Note: the PDK is modified. The flow below ran on ASAP7 with modified .lib files, in which the cells' delays, pin capacitances and power were randomly rescaled. The results are therefore not those of the original ASAP7. The other PDK files (.lef, .gds, wire RC) are unchanged.

==> src/rtl/leb128_ser_u32.sv <==
// Serializes one packed LEB128 u32 word per input handshake into a valid/ready byte stream.
// Continuation bits are regenerated from the length; words stream back-to-back with no bubbles.
module leb128_ser_u32 #(
  parameter int unsigned CNT_W = 16
) (
  input  logic             clk,
  input  logic             reset_n,
  input  logic [7:0]       i0,
  input  logic [7:0]       i1,
  input  logic [7:0]       i2,
  input  logic [7:0]       i3,
  input  logic [7:0]       i4,
  input  logic [2:0]       ilen,
  input  logic             ivalid,
  output logic             iready,
  output logic [7:0]       odata,
  output logic             olast,
  output logic             ovalid,
  input  logic             oready,
  output logic             busy,
  output logic [CNT_W-1:0] wcount
);

  localparam int unsigned NBYTES = 5;
  localparam int unsigned IDX_W  = 3;
  localparam logic [IDX_W-1:0] MAX_IDX = IDX_W'(NBYTES - 1);

  typedef enum logic {
    IDLE = 1'b0,
    EMIT = 1'b1
  } state_t;

  state_t           state;
  logic [6:0]       b [NBYTES];
  logic [IDX_W-1:0] idx;
  logic [IDX_W-1:0] eidx;
  logic [6:0]       cur;
  logic             accept;
  logic             byte_hs;

  // Incoming glue bits are deliberately dropped; the continuation bit is rebuilt on output.
  logic unused_glue;
  assign unused_glue = ^{i0[7], i1[7], i2[7], i3[7], i4[7]};

  assign ovalid  = (state == EMIT);
  assign busy    = ovalid;
  assign olast   = ovalid && (idx == eidx);
  assign iready  = !ovalid || (olast && oready);
  assign accept  = ivalid && iready;
  assign byte_hs = ovalid && oready;

  // Current 7-bit group selected by the emit index.
  always_comb begin
    cur = '0;
    case (idx)
      3'd0:    cur = b[0];
      3'd1:    cur = b[1];
      3'd2:    cur = b[2];
      3'd3:    cur = b[3];
      3'd4:    cur = b[4];
      default: cur = '0;
    endcase
  end

  assign odata = ovalid ? {!olast, cur} : 8'h00;

  always_ff @(posedge clk or negedge reset_n) begin
    if (!reset_n) begin
      state  <= IDLE;
      idx    <= '0;
      eidx   <= '0;
      wcount <= '0;
      for (int k = 0; k < int'(NBYTES); k++) begin
        b[k] <= '0;
      end
    end else begin
      if (byte_hs && olast) begin
        wcount <= wcount + CNT_W'(1);
      end
      // A load on the last-byte handshake takes priority so the stream never bubbles.
      if (accept) begin
        state <= EMIT;
        idx   <= '0;
        eidx  <= (ilen > MAX_IDX) ? MAX_IDX : ilen;
        b[0]  <= i0[6:0];
        b[1]  <= i1[6:0];
        b[2]  <= i2[6:0];
        b[3]  <= i3[6:0];
        b[4]  <= i4[6:0];
      end else if (byte_hs) begin
        if (olast) begin
          state <= IDLE;
        end else begin
          idx <= idx + IDX_W'(1);
        end
      end
    end
  end

endmodule

==> config.mk <==
export PLATFORM = asap7
export DESIGN_NAME = leb128_ser_u32
export DESIGN_NICKNAME = d
export VERILOG_FILES = /design/src/rtl/leb128_ser_u32.sv
export SDC_FILE = /design/constraint.sdc
export NUM_CORES = 1
export LEC_CHECK = 0
export BUFFER_PORTS_ARGS = -buffer_cell BUFx2_ASAP7_75t_R
export CORE_MARGIN = 1
export CORE_UTILIZATION = 60
export CORNER = TC
export DETAILED_ROUTE_END_ITERATION = 12
export PLACE_DENSITY = 0.9
export RECOVER_POWER = 100
export SLEW_MARGIN = 20
export SYNTH_ARGS = -nofsm -noshare
export SYNTH_HDL_FRONTEND = slang
export SYNTH_SLANG_ARGS = --single-unit
export TC_NLDM_LIB_FILES = /design/modified/asap7sc7p5t_AO_RVT_TT_nldm_211120.lib /design/modified/asap7sc7p5t_INVBUF_RVT_TT_nldm_220122.lib /design/modified/asap7sc7p5t_OA_RVT_TT_nldm_211120.lib /design/modified/asap7sc7p5t_SIMPLE_RVT_TT_nldm_211120.lib /design/modified/asap7sc7p5t_SEQ_RVT_TT_nldm_220123.lib
==> constraint.sdc <==
# times in ps, capacitances in fF
create_clock -name clk -period 740 [get_ports clk]
set_input_delay 111 -clock clk [delete_from_list [all_inputs] [get_ports clk]]
set_output_delay 111 -clock clk [all_outputs]
set_load 10 [all_outputs]
==> asap7_excerpts/config.mk <==
# Some lines of asap7/config.mk
# The design's config.mk overrides what is set with ?=.
export DONT_USE_CELLS          = *x1p*_ASAP7* *xp*_ASAP7*
export DONT_USE_CELLS          += SDF* ICG*
export MIN_ROUTING_LAYER       ?= M2
export MIN_CLK_ROUTING_LAYER   ?= M4
export MAX_ROUTING_LAYER       ?= M7
==> asap7_excerpts/tech.lef <==
# Some lines of asap7/lef/asap7_tech_1x_201209.lef
LAYER M2
  TYPE ROUTING ;
  DIRECTION HORIZONTAL ;
  WIDTH 0.018 ;
  PITCH 0.045 0.036 ;
END M2
LAYER M3
  TYPE ROUTING ;
  DIRECTION VERTICAL ;
  PITCH 0.036 ;
  WIDTH 0.018 ;
END M3
LAYER M4
  TYPE ROUTING ;
  DIRECTION HORIZONTAL ;
  PITCH 0.048 ;
  WIDTH 0.024 ;
END M4
LAYER M5
  TYPE ROUTING ;
  DIRECTION VERTICAL ;
  PITCH 0.048 ;
  WIDTH 0.024 ;
END M5
LAYER M6
  TYPE ROUTING ;
  DIRECTION HORIZONTAL ;
  PITCH 0.064 ;
  WIDTH 0.032 ;
END M6
LAYER M7
  TYPE ROUTING ;
  DIRECTION VERTICAL ;
  PITCH 0.064 ;
  WIDTH 0.032 ;
  TYPE ROUTING ;
  DIRECTION VERTICAL ;
END M7
# Some lines of asap7/lef/asap7sc7p5t_28_R_1x_220121a.lef
SITE asap7sc7p5t
  CLASS CORE ;
  SIZE 0.054 BY 0.270 ;
END asap7sc7p5t
==> asap7_excerpts/setRC.tcl <==
# Some lines of asap7/setRC.tcl
# kohm/um and fF/um, for estimates until the routed wires are extracted.
set_layer_rc -layer M2 -resistance 4.62311E-02 -capacitance 1.84542E-01
set_layer_rc -layer M3 -resistance 3.63251E-02 -capacitance 1.53955E-01
set_layer_rc -layer M4 -resistance 2.03083E-02 -capacitance 1.89434E-01
set_layer_rc -layer M5 -resistance 1.93005E-02 -capacitance 1.71593E-01
set_layer_rc -layer M6 -resistance 1.18619E-02 -capacitance 1.76146E-01
set_layer_rc -layer M7 -resistance 1.25311E-02 -capacitance 1.47030E-01
set_wire_rc -signal -resistance 3.23151E-02 -capacitance 1.73323E-01
set_wire_rc -clock -resistance 5.13971E-02 -capacitance 1.44549E-01
==> asap7_excerpts/modified/cells.lib <==
/* Modified .lib (not the original ASAP7 values) */
/* Excerpt of the modified library that the flow read. It holds, for a selection of cell families,
   the type with the most instances after synthesis (run 1). It also covers part of the worst setup
   path after synthesis (run 1). Delay tables are given for some arcs of that path, cut to the rows
   and columns near its slews and loads. The other tables are samples, cut to their first index
   points. All files have the units and conditions of the first. Everything else is left out. */
/* /design/modified/asap7sc7p5t_AO_RVT_TT_nldm_211120.lib (modified) */
library (asap7sc7p5t_AO_RVT_TT_nldm_211120) {
  delay_model : table_lookup;
  capacitive_load_unit (1,ff);
  leakage_power_unit : "1pW";
  time_unit : "1ps";
  voltage_unit : "1V";
  input_threshold_pct_fall : 50;
  input_threshold_pct_rise : 50;
  nom_voltage : 0.7;
  output_threshold_pct_fall : 50;
  output_threshold_pct_rise : 50;
  slew_lower_threshold_pct_fall : 10;
  slew_lower_threshold_pct_rise : 10;
  slew_upper_threshold_pct_fall : 90;
  slew_upper_threshold_pct_rise : 90;
  lu_table_template (delay_template_7x7_x1) {
    variable_1 : input_net_transition;
    variable_2 : total_output_net_capacitance;
  }
  power_lut_template (power_template_7x7_x1) {
    variable_1 : input_transition_time;
    variable_2 : total_output_net_capacitance;
  }
  cell (AO21x1_ASAP7_75t_R) {
    area : 0.08748;
    leakage_power () {
      value : 80.0798;
    }
    pin (Y) {
      direction : output;
      function : "(A1 * A2) + (B)";
      max_capacitance : 46.08;
      timing () {
        related_pin : "A1";
        timing_sense : positive_unate;
        timing_type : combinational;
        cell_rise (delay_template_7x7_x1) {
          index_1 ("5, 10, 20");
          index_2 ("0.72, 1.44, 2.88");
          values ( \
            "21.3722, 25.567, 33.1894", \
            "22.7923, 26.9851, 34.6005", \
            "25.4009, 29.5981, 37.229" \
          );
        }
      }
      internal_power () {
        related_pin : "B";
        when : "(!A1 * !A2)";
        rise_power (power_template_7x7_x1) {
          index_1 ("5, 10");
          index_2 ("0.72, 1.44");
          values ( \
            "0.0919755, 0.0956647", \
            "0.0881899, 0.0916707" \
          );
        }
      }
    }
    pin (A1) {
      direction : input;
      capacitance : 0.539344;
    }
    pin (A2) {
      direction : input;
      capacitance : 0.552919;
    }
    pin (B) {
      direction : input;
      capacitance : 0.553615;
    }
  }
}
/* /design/modified/asap7sc7p5t_INVBUF_RVT_TT_nldm_220122.lib (modified) */
library (asap7sc7p5t_INVBUF_RVT_TT_nldm_211120) {
  lu_table_template (delay_template_7x7_x1) {
    variable_1 : input_net_transition;
    variable_2 : total_output_net_capacitance;
  }
  cell (BUFx2_ASAP7_75t_R) {
    area : 0.0729;
    leakage_power () {
      value : 154.161;
    }
    pin (Y) {
      direction : output;
      function : "A";
      max_capacitance : 92.16;
    }
    pin (A) {
      direction : input;
      capacitance : 0.59305;
    }
  }
  cell (BUFx6f_ASAP7_75t_R) {
    area : 0.1458;
    pin (Y) {
      direction : output;
      function : "A";
      max_capacitance : 184.32;
      timing () {
        related_pin : "A";
        timing_sense : positive_unate;
        timing_type : combinational;
        cell_fall (delay_template_7x7_x1) {
          index_1 ("40, 80");
          index_2 ("2.88, 5.76, 11.52");
          values ( \
            "28.3646, 30.7864, 34.841", \
            "37.0016, 39.6378, 43.8617" \
          );
        }
      }
    }
    pin (A) {
      direction : input;
      capacitance : 1.33519;
    }
  }
  cell (INVx1_ASAP7_75t_R) {
    area : 0.04374;
    leakage_power () {
      value : 53.2052;
    }
    pin (Y) {
      direction : output;
      function : "!A";
      max_capacitance : 46.08;
      timing () {
        related_pin : "A";
        timing_sense : negative_unate;
        timing_type : combinational;
        cell_rise (delay_template_7x7_x1) {
          index_1 ("5, 10, 20");
          index_2 ("0.72, 1.44");
          values ( \
            "7.45972, 10.6286", \
            "9.39531, 12.5452", \
            "12.5207, 16.4901" \
          );
        }
      }
    }
    pin (A) {
      direction : input;
      capacitance : 0.843102;
    }
  }
}
/* /design/modified/asap7sc7p5t_OA_RVT_TT_nldm_211120.lib (modified) */
library (asap7sc7p5t_OA_RVT_TT_nldm_211120) {
  lu_table_template (delay_template_7x7_x1) {
    variable_1 : input_net_transition;
    variable_2 : total_output_net_capacitance;
  }
  power_lut_template (power_template_7x7_x1) {
    variable_1 : input_transition_time;
    variable_2 : total_output_net_capacitance;
  }
  cell (OA211x2_ASAP7_75t_R) {
    area : 0.11664;
    leakage_power () {
      value : 204.395;
    }
    pin (Y) {
      direction : output;
      function : "(A1 * B * C) + (A2 * B * C)";
      max_capacitance : 92.16;
      internal_power () {
        related_pin : "C";
        when : "(!A1 * A2 * B)";
        rise_power (power_template_7x7_x1) {
          index_1 ("5, 10");
          index_2 ("1.44, 2.88, 5.76");
          values ( \
            "0.12954, 0.133795, 0.139232", \
            "0.128183, 0.132534, 0.138344" \
          );
        }
      }
    }
    pin (A1) {
      direction : input;
      capacitance : 0.580829;
    }
    pin (A2) {
      direction : input;
      capacitance : 0.615121;
    }
    pin (B) {
      direction : input;
      capacitance : 0.468636;
    }
    pin (C) {
      direction : input;
      capacitance : 0.4813;
    }
  }
  cell (OA21x2_ASAP7_75t_R) {
    area : 0.10206;
    pin (Y) {
      direction : output;
      function : "(A1 * B) + (A2 * B)";
      max_capacitance : 92.16;
      timing () {
        related_pin : "A2";
        timing_sense : positive_unate;
        timing_type : combinational;
        cell_rise (delay_template_7x7_x1) {
          index_1 ("40, 80");
          index_2 ("5.76, 11.52");
          values ( \
            "66.612, 85.9216", \
            "78.3284, 97.8577" \
          );
        }
      }
    }
    pin (A1) {
      direction : input;
      capacitance : 0.660074;
    }
    pin (A2) {
      direction : input;
      capacitance : 0.69602;
    }
    pin (B) {
      direction : input;
      capacitance : 0.681458;
    }
  }
}
/* /design/modified/asap7sc7p5t_SIMPLE_RVT_TT_nldm_211120.lib (modified) */
library (asap7sc7p5t_SIMPLE_RVT_TT_nldm_211120) {
  lu_table_template (delay_template_7x7_x1) {
    variable_1 : input_net_transition;
    variable_2 : total_output_net_capacitance;
  }
  cell (AND2x2_ASAP7_75t_R) {
    area : 0.08748;
    leakage_power () {
      value : 97.3609;
    }
    pin (Y) {
      direction : output;
      function : "(A * B)";
      max_capacitance : 92.16;
      timing () {
        related_pin : "A";
        timing_sense : positive_unate;
        timing_type : combinational;
        cell_rise (delay_template_7x7_x1) {
          index_1 ("5, 10");
          index_2 ("1.44, 2.88, 5.76");
          values ( \
            "20.6027, 24.4018, 31.0024", \
            "21.8869, 25.6746, 32.3006" \
          );
        }
      }
    }
    pin (A) {
      direction : input;
      capacitance : 0.662157;
    }
    pin (B) {
      direction : input;
      capacitance : 0.721061;
    }
  }
  cell (NAND2x1_ASAP7_75t_R) {
    area : 0.08748;
    leakage_power () {
      value : 127.73;
    }
    pin (Y) {
      direction : output;
      function : "(!A) + (!B)";
      max_capacitance : 46.08;
      timing () {
        related_pin : "A";
        timing_sense : negative_unate;
        timing_type : combinational;
        cell_rise (delay_template_7x7_x1) {
          index_1 ("5, 10, 20");
          index_2 ("0.72, 1.44");
          values ( \
            "14.5279, 18.6778", \
            "16.9295, 21.2156", \
            "22.051, 26.2563" \
          );
        }
      }
    }
    pin (A) {
      direction : input;
      capacitance : 1.29714;
    }
    pin (B) {
      direction : input;
      capacitance : 1.29733;
    }
  }
  cell (NOR2x1_ASAP7_75t_R) {
    area : 0.08748;
    leakage_power () {
      value : 108.323;
    }
    pin (Y) {
      direction : output;
      function : "(!A * !B)";
      max_capacitance : 46.08;
      timing () {
        related_pin : "A";
        timing_sense : negative_unate;
        timing_type : combinational;
        cell_rise (delay_template_7x7_x1) {
          index_1 ("5, 10, 20");
          index_2 ("0.72, 1.44, 2.88");
          values ( \
            "11.1104, 14.469, 21.0856", \
            "12.9104, 16.2955, 22.9465", \
            "15.7682, 19.535, 26.2217" \
          );
        }
      }
    }
    pin (A) {
      direction : input;
      capacitance : 1.36185;
    }
    pin (B) {
      direction : input;
      capacitance : 1.38336;
    }
  }
  cell (OR3x1_ASAP7_75t_R) {
    area : 0.08748;
    pin (Y) {
      direction : output;
      function : "(A) + (B) + (C)";
      max_capacitance : 46.08;
      timing () {
        related_pin : "B";
        timing_sense : positive_unate;
        timing_type : combinational;
        cell_fall (delay_template_7x7_x1) {
          index_1 ("10, 20, 40");
          index_2 ("0.72, 1.44");
          values ( \
            "28.2849, 31.8346", \
            "30.6564, 34.2077", \
            "35.0919, 38.6864" \
          );
        }
      }
    }
    pin (A) {
      direction : input;
      capacitance : 0.828113;
    }
    pin (B) {
      direction : input;
      capacitance : 0.774287;
    }
    pin (C) {
      direction : input;
      capacitance : 0.774687;
    }
  }
  cell (OR4x1_ASAP7_75t_R) {
    area : 0.10206;
    leakage_power () {
      value : 82.609;
    }
    pin (Y) {
      direction : output;
      function : "(A) + (B) + (C) + (D)";
      max_capacitance : 46.08;
    }
    pin (A) {
      direction : input;
      capacitance : 0.834645;
    }
    pin (B) {
      direction : input;
      capacitance : 0.772597;
    }
    pin (C) {
      direction : input;
      capacitance : 0.766888;
    }
    pin (D) {
      direction : input;
      capacitance : 0.794125;
    }
  }
  cell (TIEHIx1_ASAP7_75t_R) {
    area : 0.04374;
    leakage_power () {
      value : 0.613783;
    }
    pin (H) {
      direction : output;
      function : "1";
    }
  }
  cell (XNOR2x2_ASAP7_75t_R) {
    area : 0.16038;
    leakage_power () {
      value : 186.864;
    }
    pin (Y) {
      direction : output;
      function : "(A * B) + (!A * !B)";
      max_capacitance : 92.16;
      timing () {
        related_pin : "A";
        timing_sense : positive_unate;
        timing_type : combinational;
        when : "B";
        cell_rise (delay_template_7x7_x1) {
          index_1 ("5, 10");
          index_2 ("1.44, 2.88");
          values ( \
            "21.6738, 25.3315", \
            "22.8165, 26.4738" \
          );
        }
      }
    }
    pin (A) {
      direction : input;
      capacitance : 1.06992;
    }
    pin (B) {
      direction : input;
      capacitance : 1.03438;
    }
  }
}
/* /design/modified/asap7sc7p5t_SEQ_RVT_TT_nldm_220123.lib (modified) */
library (asap7sc7p5t_SEQ_RVT_TT_nldm_220123) {
  lu_table_template (delay_template_7x7) {
    variable_1 : input_net_transition;
    variable_2 : total_output_net_capacitance;
  }
  power_lut_template (passive_power_template_7x1) {
    variable_1 : input_transition_time;
  }
  cell (DFFASRHQNx1_ASAP7_75t_R) {
    area : 0.37908;
    leakage_power () {
      value : 259.7;
    }
    pin (QN) {
      direction : output;
      function : "IQN";
      max_capacitance : 46.08;
      timing () {
        related_pin : "CLK";
        timing_sense : non_unate;
        timing_type : rising_edge;
        cell_fall (delay_template_7x7) {
          index_1 ("5, 10, 20");
          index_2 ("2.88, 5.76, 11.52");
          values ( \
            "74.6099, 89.5163, 113.509", \
            "76.5294, 91.4357, 115.433", \
            "80.2599, 95.1688, 119.168" \
          );
        }
      }
    }
    pin (CLK) {
      direction : input;
      capacitance : 0.601769;
      internal_power () {
        when : "(!D * !RESETN * !SETN * !QN)";
        rise_power (passive_power_template_7x1) {
          index_1 ("5, 10, 20");
          values ( \
            "0.264344, 0.261467, 0.256636" \
          );
        }
      }
    }
    pin (D) {
      direction : input;
      capacitance : 0.730183;
    }
    pin (RESETN) {
      direction : input;
      capacitance : 0.961727;
    }
    pin (SETN) {
      direction : input;
      capacitance : 1.40329;
    }
    ff (IQN,IQNN) {
      clear : "!SETN";
      clocked_on : "CLK";
      next_state : "!D";
      preset : "!RESETN";
    }
  }
}
Results with the modified .lib:
# Word-level counts from Yosys, hierarchy flattened
# Index checks and enable logic that the tools add are counted.
# W data, S select, Z words.
[totals] regBits=58 in_bits=47 elab_cells=40 out_inout_bits=28
[classes] muxes=9 add_sub_neg=2 n_reduce_logical=13 magnitude_cmp=1 n_eq_ne=6
[ops] cell="$pmux W7 S5" count=1
[ops] cell="$add A16 B1 Y16 const B" count=1
[ops] cell="$mux W3" count=4
[ops] cell="$mux W8" count=1
[ops] cell="$eq A3 B2 Y1 const B" count=2
[ops] cell="$logic_and A1 B1 Y1" count=5
[ops] cell="$reduce_and A2 Y1" count=2
[ops] cell="$reduce_bool A2 Y1" count=2
[ops] cell="$add A3 B1 Y3 const B" count=1
[ops] cell="$eq A3 B1 Y1 const B" count=1
[ops] cell="$eq A3 B3 Y1" count=1
[ops] cell="$eq A3 B3 Y1 const B" count=1
[ops] cell="$gt A3 B3 Y1 const B" count=1
[ops] cell="$logic_not A3 Y1" count=1
[ops] cell="$mux W1" count=3
[ops] cell="$logic_not A1 Y1" count=2
[ops] cell="$ne A2 B1 Y1 const B" count=1
[ops] cell="$logic_or A1 B1 Y1" count=1

# Longest topological paths before layout
# Gate-level depths: netlist (run 1).
[logic_depth] ltp_word=7 ltp_mapped=6 ltp_nobuf=4

# Worst setup path after synthesis (run 1)
# Ideal clock, no wire load.
[synth_path] path_type="register to output" start="register idx[1]" end="output port odata[0]" required_time_ps=629.0 n_path_buf=3 t_arrival_ps=332.8 path_stages_with_launch=7 path_slack_ps=296.2 path_cell_list="DFFASRHQNx1 > BUFx6f > BUFx2 > OR3x1 > BUFx2 > OAI22x1 > OA21x2"
[synth_via] elab_chain_cells=3 elab_cells_between_ends=7 cone_classes="eq/ne: 4; mux: 2; reduce/logical: 1"
[synth_rtl] item="start, declared" line="35" text="logic [IDX_W-1:0] idx;"
[synth_rtl] item="start signal, assigned" line="94" text="idx <= idx + IDX_W'(1);"
[synth_rtl] item="$eq A3 B3 Y1, or another cell as far along" line="55" text="case (idx)"
[synth_rtl] item="$pmux W7 S5 (*)" line="55"
[synth_rtl] item="$mux W8 (*)" line="65" text="assign odata = ovalid ? {!olast, cur} : 8'h00;"
[synth_rtl] item="end, declared" line="16" text="output logic [7:0] odata,"
# Every way passes the cells marked *; elsewhere a longest branch is shown, timed or not.

# Worst setup path after layout (run 1)
[layout_path] start="register idx[1]" end="output port odata[3]"
# Same word-level chain as after synthesis.

# The excerpt's cells in the synthesized netlist (run 1)
[synth_cell_usage] cell_type="DFFASRHQNx1" count=58 area_um2=21.987
[synth_cell_usage] cell_type="INVx1" count=56 area_um2=2.449
[synth_cell_usage] cell_type="OA211x2" count=46 area_um2=5.365
[synth_cell_usage] cell_type="AO21x1" count=35 area_um2=3.062
[synth_cell_usage] cell_type="BUFx2" count=22 area_um2=1.604
[synth_cell_usage] cell_type="OA21x2" count=15 area_um2=1.531
[synth_cell_usage] cell_type="XNOR2x2" count=14 area_um2=2.245
[synth_cell_usage] cell_type="NAND2x1" count=11 area_um2=0.962
[synth_cell_usage] cell_type="OR4x1" count=9 area_um2=0.919
[synth_cell_usage] cell_type="OR3x1" count=9 area_um2=0.787
[synth_cell_usage] cell_type="NOR2x1" count=7 area_um2=0.612
[synth_cell_usage] cell_type="AND2x2" count=3 area_um2=0.262
[synth_cell_usage] cell_type="BUFx6f" count=2 area_um2=0.292
[synth_cell_usage] cell_type="TIEHIx1" count=1 area_um2=0.044
[synth_cell_usage] cell_type="other types (16)" count=42 area_um2=5.118
[synth_cell_usage] cell_type="all cells" count=330 area_um2=47.239

# Cell delays on the worst setup path before layout (run 1)
# Ideal clock, no wire load.
[synth_path_start] path_type="register to output" launch_clk_at_ps=0.0
[synth_arcs] cell_type="DFFASRHQNx1" arc="CLK->QN" edge_in_out="rise->fall" in_slew_ps=0.0 load_fF=4.93 arc_delay_ps=83.3
[synth_arcs] cell_type="BUFx6f" arc="A->Y" edge_in_out="fall->fall" in_slew_ps=56.8 load_fF=10.98 arc_delay_ps=38.2
[synth_arcs] cell_type="BUFx2" arc="A->Y" edge_in_out="fall->fall" in_slew_ps=19.4 load_fF=6.52 arc_delay_ps=34.4
[synth_arcs] cell_type="OR3x1" arc="B->Y" edge_in_out="fall->fall" in_slew_ps=27.3 load_fF=0.59 arc_delay_ps=31.6
[synth_arcs] cell_type="BUFx2" arc="A->Y" edge_in_out="fall->fall" in_slew_ps=11.6 load_fF=8.61 arc_delay_ps=35.2
[synth_arcs] cell_type="OAI22x1" arc="A2->Y" edge_in_out="fall->rise" in_slew_ps=34.3 load_fF=0.69 arc_delay_ps=28.7
[synth_arcs] cell_type="OA21x2" arc="A2->Y" edge_in_out="rise->rise" in_slew_ps=41.6 load_fF=10.00 arc_delay_ps=81.3
[synth_path_end] t_arrival_ps=332.8 required_time_ps=629.0 path_slack_ps=296.2

Results with the modified .lib:
==> impl_metrics.env, run 1 <==
export IMPL_status="complete, but fails checks"
export IMPL_violations="slew limit"
export IMPL_cp_data_arrival_time_ps=529
export IMPL_worstMarginPinSlew_ps=324
export IMPL_netlist_instances=330
export IMPL_fin_skew_ps=6.31
export IMPL_clockRootBuffer="BUFx2"
export IMPL_grt_start_max_net_pins=59
export IMPL_hold_start="wcount[14]"
export IMPL_place_worst_setup_slack_ps=235
export IMPL_path_depth=6
export IMPL_coreArea_sq_um=76.0
export IMPL_stdcell_area_sq_um=55.9
export IMPL_final_seq_area_sq_um=22.0
export IMPL_clock_sinks=58
export IMPL_ys_ff_latch=58
export IMPL_start_util=0.621
export IMPL_path_buf_inv=2
export IMPL_worstSetupEndpointType="output pin"
export IMPL_setup_viol=0
export IMPL_slew_headroom=-0.0125
export IMPL_path_cells="BUFx2 -> NAND2x1 -> OR2x2 -> OAI22x1 -> OA21x2 -> BUFx2"
export IMPL_timing_rr_start="idx[2]"
export IMPL_cp_top_family="simple AND/OR/NAND/NOR gates"
export IMPL_nFillCells=380
export IMPL_area_delta_synth_final_pct=18.3
export IMPL_die_area_sq_um=118
export IMPL_slowest_delay_ps=108
export IMPL_rows=32
export IMPL_cts_tree="built"
export IMPL_fin_nets=491
export IMPL_ys_seq_area_frac=0.465
export IMPL_io_pins=75
export IMPL_layout_commonest_cell="BUFx2"
export IMPL_setup_ws_ps=101
export IMPL_drt_iter0_drc=104
export IMPL_cts_setup_buffers=0
export IMPL_cpMostUsedCell="BUFx2"
export IMPL_cts_clk_slew_worst_paths_ps=38
export IMPL_track_usage=0.0972
export IMPL_reg2regPathDepth=5
export IMPL_dr_total_vias=3439
export IMPL_holdPathStages=2
export IMPL_required_ps=629
export IMPL_min_period_ps=639
export IMPL_antennaDiodeCount=0
export IMPL_ys_warn_count=1
export IMPL_cts_resized=0
export IMPL_die_h_microns=10.9
export IMPL_drv_cap=0
export IMPL_drt_vias_per_instance=6.70
export IMPL_hold_ws_ps=79.2
export IMPL_rsz0062_at_grt="no"
export IMPL_avgSynthCellArea_sq_um=0.143
export IMPL_layout_common_cells="BUFx2, DFFASRHQNx1, TIEHIx1"
export IMPL_synth_flop_cell="DFFASRHQNx1"
export IMPL_crit_path_top_delay_cell="DFFASRHQNx1"
export IMPL_yosysUniqueCellTypes=30
export IMPL_cts_buffers=9
export IMPL_crit_type="reg -> out"
export IMPL_routed_wl_microns=892
export IMPL_syn_cell_area_sq_um=47.2
export IMPL_fin_crit_sh=0.864
export IMPL_drv_slew=32
export IMPL_place_gp_congestion=0.529
export IMPL_max_freq_ghz=1.56
export IMPL_worstSkewPairLatency_ps=71
export IMPL_cp_startpoint="idx[1]"
export IMPL_multi_input_area_sq_um=20.4
export IMPL_drc=0
export IMPL_r2r_setup_slack_ps=193
export IMPL_grt_pass1_vias=3217
export IMPL_grt_overflow=0
export IMPL_hold_viol_final=0
export IMPL_worstReg2RegEnd="b[11]"
export IMPL_wl_per_cell_microns=1.74
export IMPL_dpl_cell_area_sq_um=54.8
export IMPL_hold_path_class="reg -> reg"
export IMPL_setup_tns_ps=0
export IMPL_ir_worst_vdd_uv=2840
export IMPL_min_to="wcount[14]"
export IMPL_power_leakage_nw=38.9
export IMPL_crit_fanout=15
export IMPL_port_buffers=69
export IMPL_cts_max_level=3
export IMPL_cts_buffer_depth=2
export IMPL_drt_antenna_violating_nets=0
export IMPL_async_reset_ff_frac=1.00
export IMPL_critPathLaunchType="flop"
export IMPL_die_w_microns=10.9
export IMPL_drt_pass1_iterations=4
export IMPL_pwr_density_cell_nw_per_um2=9910
export IMPL_grt_pass1_wl_mm=1.49
export IMPL_place_detailed_hpwl_microns=637
export IMPL_hold_buffers=0
export IMPL_drive_gt1_frac=0.394
==> cells by family (layout without fill, tap and decap cells) <==
kind of cell    Yosys count  count (layout)  synth area share
compound gates          111             111             0.253
buf+inv                  84             146            0.0994
flops                    58              58             0.465
simple gates             56              56             0.113
xor+xnor                 20              20            0.0688
other cells               1              58          0.000926
==> where the power goes <==
group          leakage [nW]  total [W]  switching (W)  internal [W]
logic                  28.6   0.000304       0.000194      0.000110
clock network          1.36  0.0000649      0.0000430     0.0000220
registers              8.99   0.000184      0.0000446      0.000140
==> stage by stage <==
step	cells	power (W)	util
after floorplan	387	0.000456	-
after global placement	497	0.000487	0.720
after detailed placement	497	0.000493	0.720
after CTS	513	0.000555	0.737
after global routing	513	0.000572	0.735
final	513	0.000554	0.735
==> routing by layer <==
layer	global-route usage	vias up	part of all wire	wire length [microns]
M1	-	1281	-	-
M2	0.226	1812	0.34	302
M3	0.180	288	0.48	425
M4	0.0281	58	0.13	112
M5	0.0476	0	0.058	52
M6	0	0	0	0
M7	0	-	0	0
==> cells in the mapped netlist (5+ instances only) <==
library cell	number	area share
OR2x2	7	0.013
OA21x2	15	0.032
OR3x1	9	0.017
INVx1	56	0.052
XNOR2x2	14	0.048
BUFx2	22	0.034
OR4x1	9	0.019
DFFASRHQNx1	58	0.47
OAI22x1	6	0.019
OA211x2	46	0.11
NOR2x1	7	0.013
NAND2x1	11	0.020
OAI21x1	5	0.012
AO21x1	35	0.065
==> sequential cells by signal (all words and copies together) (netlist names) <==
signal and flops:
busy 1, idx 3, wcount 16, b 35, eidx 3
==> layout make-up <==
type,count,area share
Sequential cell,58,0.394
Multi-Input combinational cell,187,0.366
Timing Repair Buffer,73,0.0955
Tie cell,58,0.0454
Inverter,57,0.0446
Tap cell,64,0.0334
Clock buffer,11,0.0157
Clock inverter,5,0.00626
==> worst reg2reg max path: cells and delay by family, from the launching register on <==
family                    cells  stage delay [ps]
DFF                           1              126
buffers and inverters         1               87
AOI/OAI and AO/OA             2              115
xor gates and xnor gates      1               51
and+or+nand+nor               1              163
==> worst max path at each step <==
stage,to
2_1_floorplan,odata[0]
3_3_place_gp,odata[1]
3_5_place_dp,odata[1]
4_1_cts,odata[1]
5_1_grt,odata[4]
6_report,odata[3]
(Power assumes the default switching activity.)
==> run 2: changes to the inputs <==
CORE_UTILIZATION = 40   (was 60)
PLACE_DENSITY = 0.66   (was 0.9)
Results with the modified .lib:
==> impl_metrics.env, run 2 (synthesis gave the netlist of run 1 again) <==
export IMPL_fin_skew_ps=4.40
export IMPL_routed_wl_microns=969
export IMPL_cts_clk_slew_worst_paths_ps=22
export IMPL_cts_resized=0
export IMPL_cp_startpoint="idx[2]"
export IMPL_crit_path_top_delay_cell="AND4x1"
export IMPL_setup_tns_ps=0
export IMPL_cts_buffers=9
export IMPL_slowest_delay_ps=164
export IMPL_worstSkewPairLatency_ps=66
export IMPL_regMostFlops="b"
export IMPL_power_leakage_nw=39.5
export IMPL_antennaDiodeCount=0
export IMPL_drt_antenna_violating_nets=0
export IMPL_worstSetupEndpointType="output pin"
export IMPL_cts_max_level=3
export IMPL_pwr_density_cell_nw_per_um2=9890
export IMPL_drt_pass1_iterations=4
export IMPL_max_freq_ghz=1.62
export IMPL_slew_headroom=-0.0111
export IMPL_drv_slew=41
export IMPL_drt_vias_per_instance=6.53
export IMPL_hold_path_class="in -> async"
export IMPL_io_pins=75
export IMPL_required_ps=629
export IMPL_wl_per_cell_microns=1.84
export IMPL_die_w_microns=12.9
export IMPL_clock_sinks=58
export IMPL_ir_worst_vdd_uv=4070
export IMPL_rsz0062_at_grt="no"
export IMPL_crit_type="reg -> out"
export IMPL_reg2regPathDepth=5
export IMPL_cts_buffer_depth=2
export IMPL_r2r_setup_slack_ps=191
export IMPL_fin_nets=494
export IMPL_die_area_sq_um=166
export IMPL_clockRootBuffer="BUFx4"
export IMPL_track_usage=0.0745
export IMPL_grt_start_max_net_pins=59
export IMPL_area_delta_synth_final_pct=19.7
export IMPL_drt_iter0_drc=73
export IMPL_grt_pass1_wl_mm=1.57
export IMPL_nFillCells=624
export IMPL_violations="slew limit"
export IMPL_die_h_microns=12.9
export IMPL_coreArea_sq_um=114
export IMPL_cts_setup_buffers=0
export IMPL_setup_viol=0
export IMPL_status="complete, but fails checks"
export IMPL_critPathCapture="iready"
export IMPL_crit_fanout=41
export IMPL_largestRegisters="b: 35 flops, wcount: 16 flops"
export IMPL_layout_commonest_cell="BUFx2"
export IMPL_timing_rr_start="idx[2]"
export IMPL_port_buffers=69
export IMPL_rows=39
export IMPL_grt_pass1_vias=3236
export IMPL_dr_total_vias=3439
export IMPL_grt_overflow=0
export IMPL_layout_common_cells="BUFx2, DFFASRHQNx1, TIEHIx1"
export IMPL_worstReg2RegEnd="idx[2]"
export IMPL_hold_viol_final=0
export IMPL_cts_tree="built"
export IMPL_path_cells="XNOR2x2 -> AND4x1 -> OR2x2 -> BUFx2"
export IMPL_drc=0
export IMPL_power_w=0.000559
export IMPL_fin_util=0.497
export IMPL_fin_crit_sh=0.835
export IMPL_largest_reg_flops=35
export IMPL_min_period_ps=618
export IMPL_drive_gt1_frac=0.394
export IMPL_hold_buffers=0
export IMPL_cp_data_arrival_time_ps=507
export IMPL_place_gp_congestion=0.539
export IMPL_place_detailed_hpwl_microns=678
export IMPL_worstMarginPinSlew_ps=324
export IMPL_critPathLaunchType="flop"
export IMPL_drv_cap=0
export IMPL_start_util=0.415
-- run 2: cell types whose count changed in the layout (fill, tap and decap cells not counted), sizes merged --
cell and change:
INV -4, BUF +4
-- run 2: per-layer routing --
layer	track usage	up-vias	wire length, microns
M1	-	1284	-
M4	0.0220	54	90
M6	0	0	0
M7	0	-	0
M3	0.131	231	438
M2	0.181	1870	392
M5	0.0357	0	48
-- run 2: area by class of cell --
class | count | area, sq um | area share
flip-flops and latches | 58 | 22.0 | 0.389
inverters | 57 | 2.49 | 0.0441
repair buffers | 76 | 5.55 | 0.0982
clock buffers | 12 | 1.22 | 0.0217
multi-input cells | 187 | 20.4 | 0.361
clock inverters | 1 | 0.0583 | 0.00103
tie cells | 58 | 2.54 | 0.0449
well taps | 78 | 2.27 | 0.0402
-- run 2: metrics by stage --
stage          setup slack, ps  hold slack (ps)  std cells  instance area, sq um
3_5_place_dp               238             82.6        512                  55.3
4_1_cts                    164             82.0        525                  56.6
6_report                   122             53.2        527                  56.6
3_3_place_gp               239             81.3        512                  55.3
2_1_floorplan              296             77.5        387                  49.7
5_1_grt                   94.9             50.5        527                  56.6
-- run 2: worst min path at each step --
stage                          to  depth (start not counted)  startpoint
after floorplan           eidx[1]                          1     eidx[1]
after global placement    eidx[1]                          1     eidx[1]
after detailed placement  eidx[2]                          1     eidx[2]
after CTS                 eidx[2]                          1     eidx[2]
after global routing         b[4]                          2     reset_n
final                        b[4]                          2     reset_n
-- run 2: power breakdown --
| group | switching (W) | internal, W |
|---|---|---|
| combinational | 0.000197 | 0.000111 |
| sequential | 0.0000421 | 0.000140 |
| clock | 0.0000366 | 0.0000326 |
-- run 2: critical path, delay by kind of cell, from the launching register on --
| kind | cells | cell delay, ps |
|---|---|---|
| XOR/XNOR | 1 | 47 |
| buffers and inverters | 1 | 42 |
| flip-flops | 1 | 118 |
| AND/OR/NAND/NOR | 2 | 226 |
==> run 3: changes to the inputs <==
PLACE_DENSITY = 0.68   (was 0.66)
clock period = 560 ps   (was 740 ps; I/O delays follow)
Results with the modified .lib:
==> impl_metrics.env, run 3 (synthesis gave the netlist of run 1 again) <==
export IMPL_status="completed"
export IMPL_drt_m2_wl_microns=381
export IMPL_cts_max_level=3
export IMPL_drt_pass1_iterations=4
export IMPL_antennaDiodeCount=0
export IMPL_clockRootBuffer="BUFx4"
export IMPL_use_m4=0.0222
export IMPL_cts_buffers=9
export IMPL_crit_fanout=15
export IMPL_path_cells="BUFx3 -> NAND2x1 -> OA211x2 -> OA21x2 -> OA21x2 -> BUFx2"
export IMPL_die_w_microns=12.9
export IMPL_power_leakage_nw=40.1
export IMPL_power_w=0.000751
export IMPL_route_m3_wl_microns=447
export IMPL_gr_usage_m2=0.173
export IMPL_fin_crit_sh=0.938
export IMPL_drt_antenna_violating_nets=0
export IMPL_worstReg2RegEnd="b[15]"
export IMPL_die_area_sq_um=166
export IMPL_drv_slew=0
export IMPL_regMostFlops="b"
export IMPL_die_h_microns=12.9
export IMPL_worstSkewPairLatency_ps=65
export IMPL_grt_start_max_net_pins=44
export IMPL_cts_setup_buffers=0
export IMPL_setup_viol=0
export IMPL_slew_headroom=0.360
export IMPL_drt_vias_per_instance=6.54
export IMPL_cp_startpoint="idx[1]"
export IMPL_place_detailed_hpwl_microns=686
export IMPL_stdcell_area_sq_um=56.9
export IMPL_rsz0062_at_grt="no"
export IMPL_path_depth=6
export IMPL_reg2regPathDepth=5
export IMPL_crit_type="reg -> out"
export IMPL_cts_tree="built"
export IMPL_cp_top_family="compound AO/OA/AOI/OAI gates"
export IMPL_slowest_delay_ps=110
export IMPL_grt_overflow=0
export IMPL_pwr_density_cell_nw_per_um2=13200
export IMPL_port_buffers=69
export IMPL_track_usage=0.0737
export IMPL_busiest_layer="M2"
export IMPL_fin_skew_ps=3.76
export IMPL_hold_buffers=0
export IMPL_dpl_cell_area_sq_um=55.4
export IMPL_drc=0
export IMPL_rows=39
export IMPL_max_freq_ghz=1.90
export IMPL_min_period_ps=525
export IMPL_cts_clk_slew_worst_paths_ps=23
export IMPL_grt_pass1_wl_mm=1.56
export IMPL_area_delta_synth_final_pct=20.6
export IMPL_hold_path_class="in -> async"
export IMPL_timing_rr_start="idx[1]"
export IMPL_path_buf_inv=2
export IMPL_drt_iter0_drc=101
export IMPL_r2r_setup_slack_ps=105
export IMPL_largest_reg_flops=35
export IMPL_final_cells=529
export IMPL_use_m3=0.137
export IMPL_grt_pass1_vias=3243
export IMPL_largestRegisters="b: 35 flops, wcount: 16 flops"
export IMPL_wl_per_cell_microns=1.83
export IMPL_io_pins=75
export IMPL_setup_tns_ps=0
export IMPL_dr_total_vias=3459
export IMPL_cts_buffer_depth=2
export IMPL_hold_viol_final=0
export IMPL_worstSetupEndpointType="output pin"
export IMPL_crit_path_top_delay_cell="DFFASRHQNx1"
export IMPL_cts_resized=0
export IMPL_drive_gt1_frac=0.399
export IMPL_layout_common_cells="BUFx2, DFFASRHQNx1, TIEHIx1"
export IMPL_drv_cap=0
export IMPL_cp_data_arrival_time_ps=441
export IMPL_coreArea_sq_um=114
export IMPL_required_ps=476
export IMPL_ir_worst_vdd_uv=5070
export IMPL_critPathCapture="odata[3]"
export IMPL_layout_commonest_cell="BUFx2"
export IMPL_cpMostUsedCell="OA21x2"
export IMPL_routed_wl_microns=966
export IMPL_m4_length_microns=89
export IMPL_dpl_cell_count=513
export IMPL_place_gp_congestion=0.539
export IMPL_critPathLaunchType="flop"
export IMPL_start_util=0.415
export IMPL_clock_sinks=58
export IMPL_worstMarginPinSlew_ps=205
export IMPL_fin_nets=496
## run 3: cell count changes in the layout (fill, tap and decap cells not counted)
cell     before  now
BUFx3         1    4
BUFx2        75   73
BUFx4f        0    2
BUFx4        12   11
BUFx6f        0    1
INVx2         1    0
NAND2x1      12   11
NAND2x2       0    1
## run 3: how the worst min path moves through the flow
stage            start  cells after the start  slack [ps]  endpoint
3_3_place_gp   eidx[1]                      1          80   eidx[1]
2_1_floorplan  reset_n                      0          61      b[0]
4_1_cts        reset_n                      1          49     b[13]
5_1_grt        reset_n                      1          48     b[13]
6_report       reset_n                      1          45     b[13]
3_5_place_dp   eidx[1]                      1          82   eidx[1]
## run 3: power breakdown
group          switching, W  internal, W
combinational      0.000268     0.000153
sequential        0.0000508     0.000185
clock             0.0000483    0.0000462
total              0.000367     0.000384
## run 3: cell type report
cell class | count | area, sq um
repair buffers | 78 | 5.82
fillers | 638 | 56.8
tie cells | 58 | 2.54
inverters | 57 | 2.49
multi-input cells | 187 | 20.5
flip-flops and latches | 58 | 22.0
clock buffers | 13 | 1.36
well taps | 78 | 2.27
## run 3: per-stage QoR
step           worst slack (ps)  hold slack [ps]   util
2_1_floorplan               143             60.5      -
4_1_cts                    10.5             49.2  0.499
5_1_grt                    23.1             47.9  0.501
6_report                   35.0             44.6  0.501
3_3_place_gp               86.9             80.4  0.487
3_5_place_dp               84.1             81.5  0.487
## run 3: routing by layer
layer,up-vias,part of all wire
M1,1289,-
M3,202,0.46
M2,1921,0.39
M4,47,0.092
M7,-,0
M6,0,0
M5,0,0.049
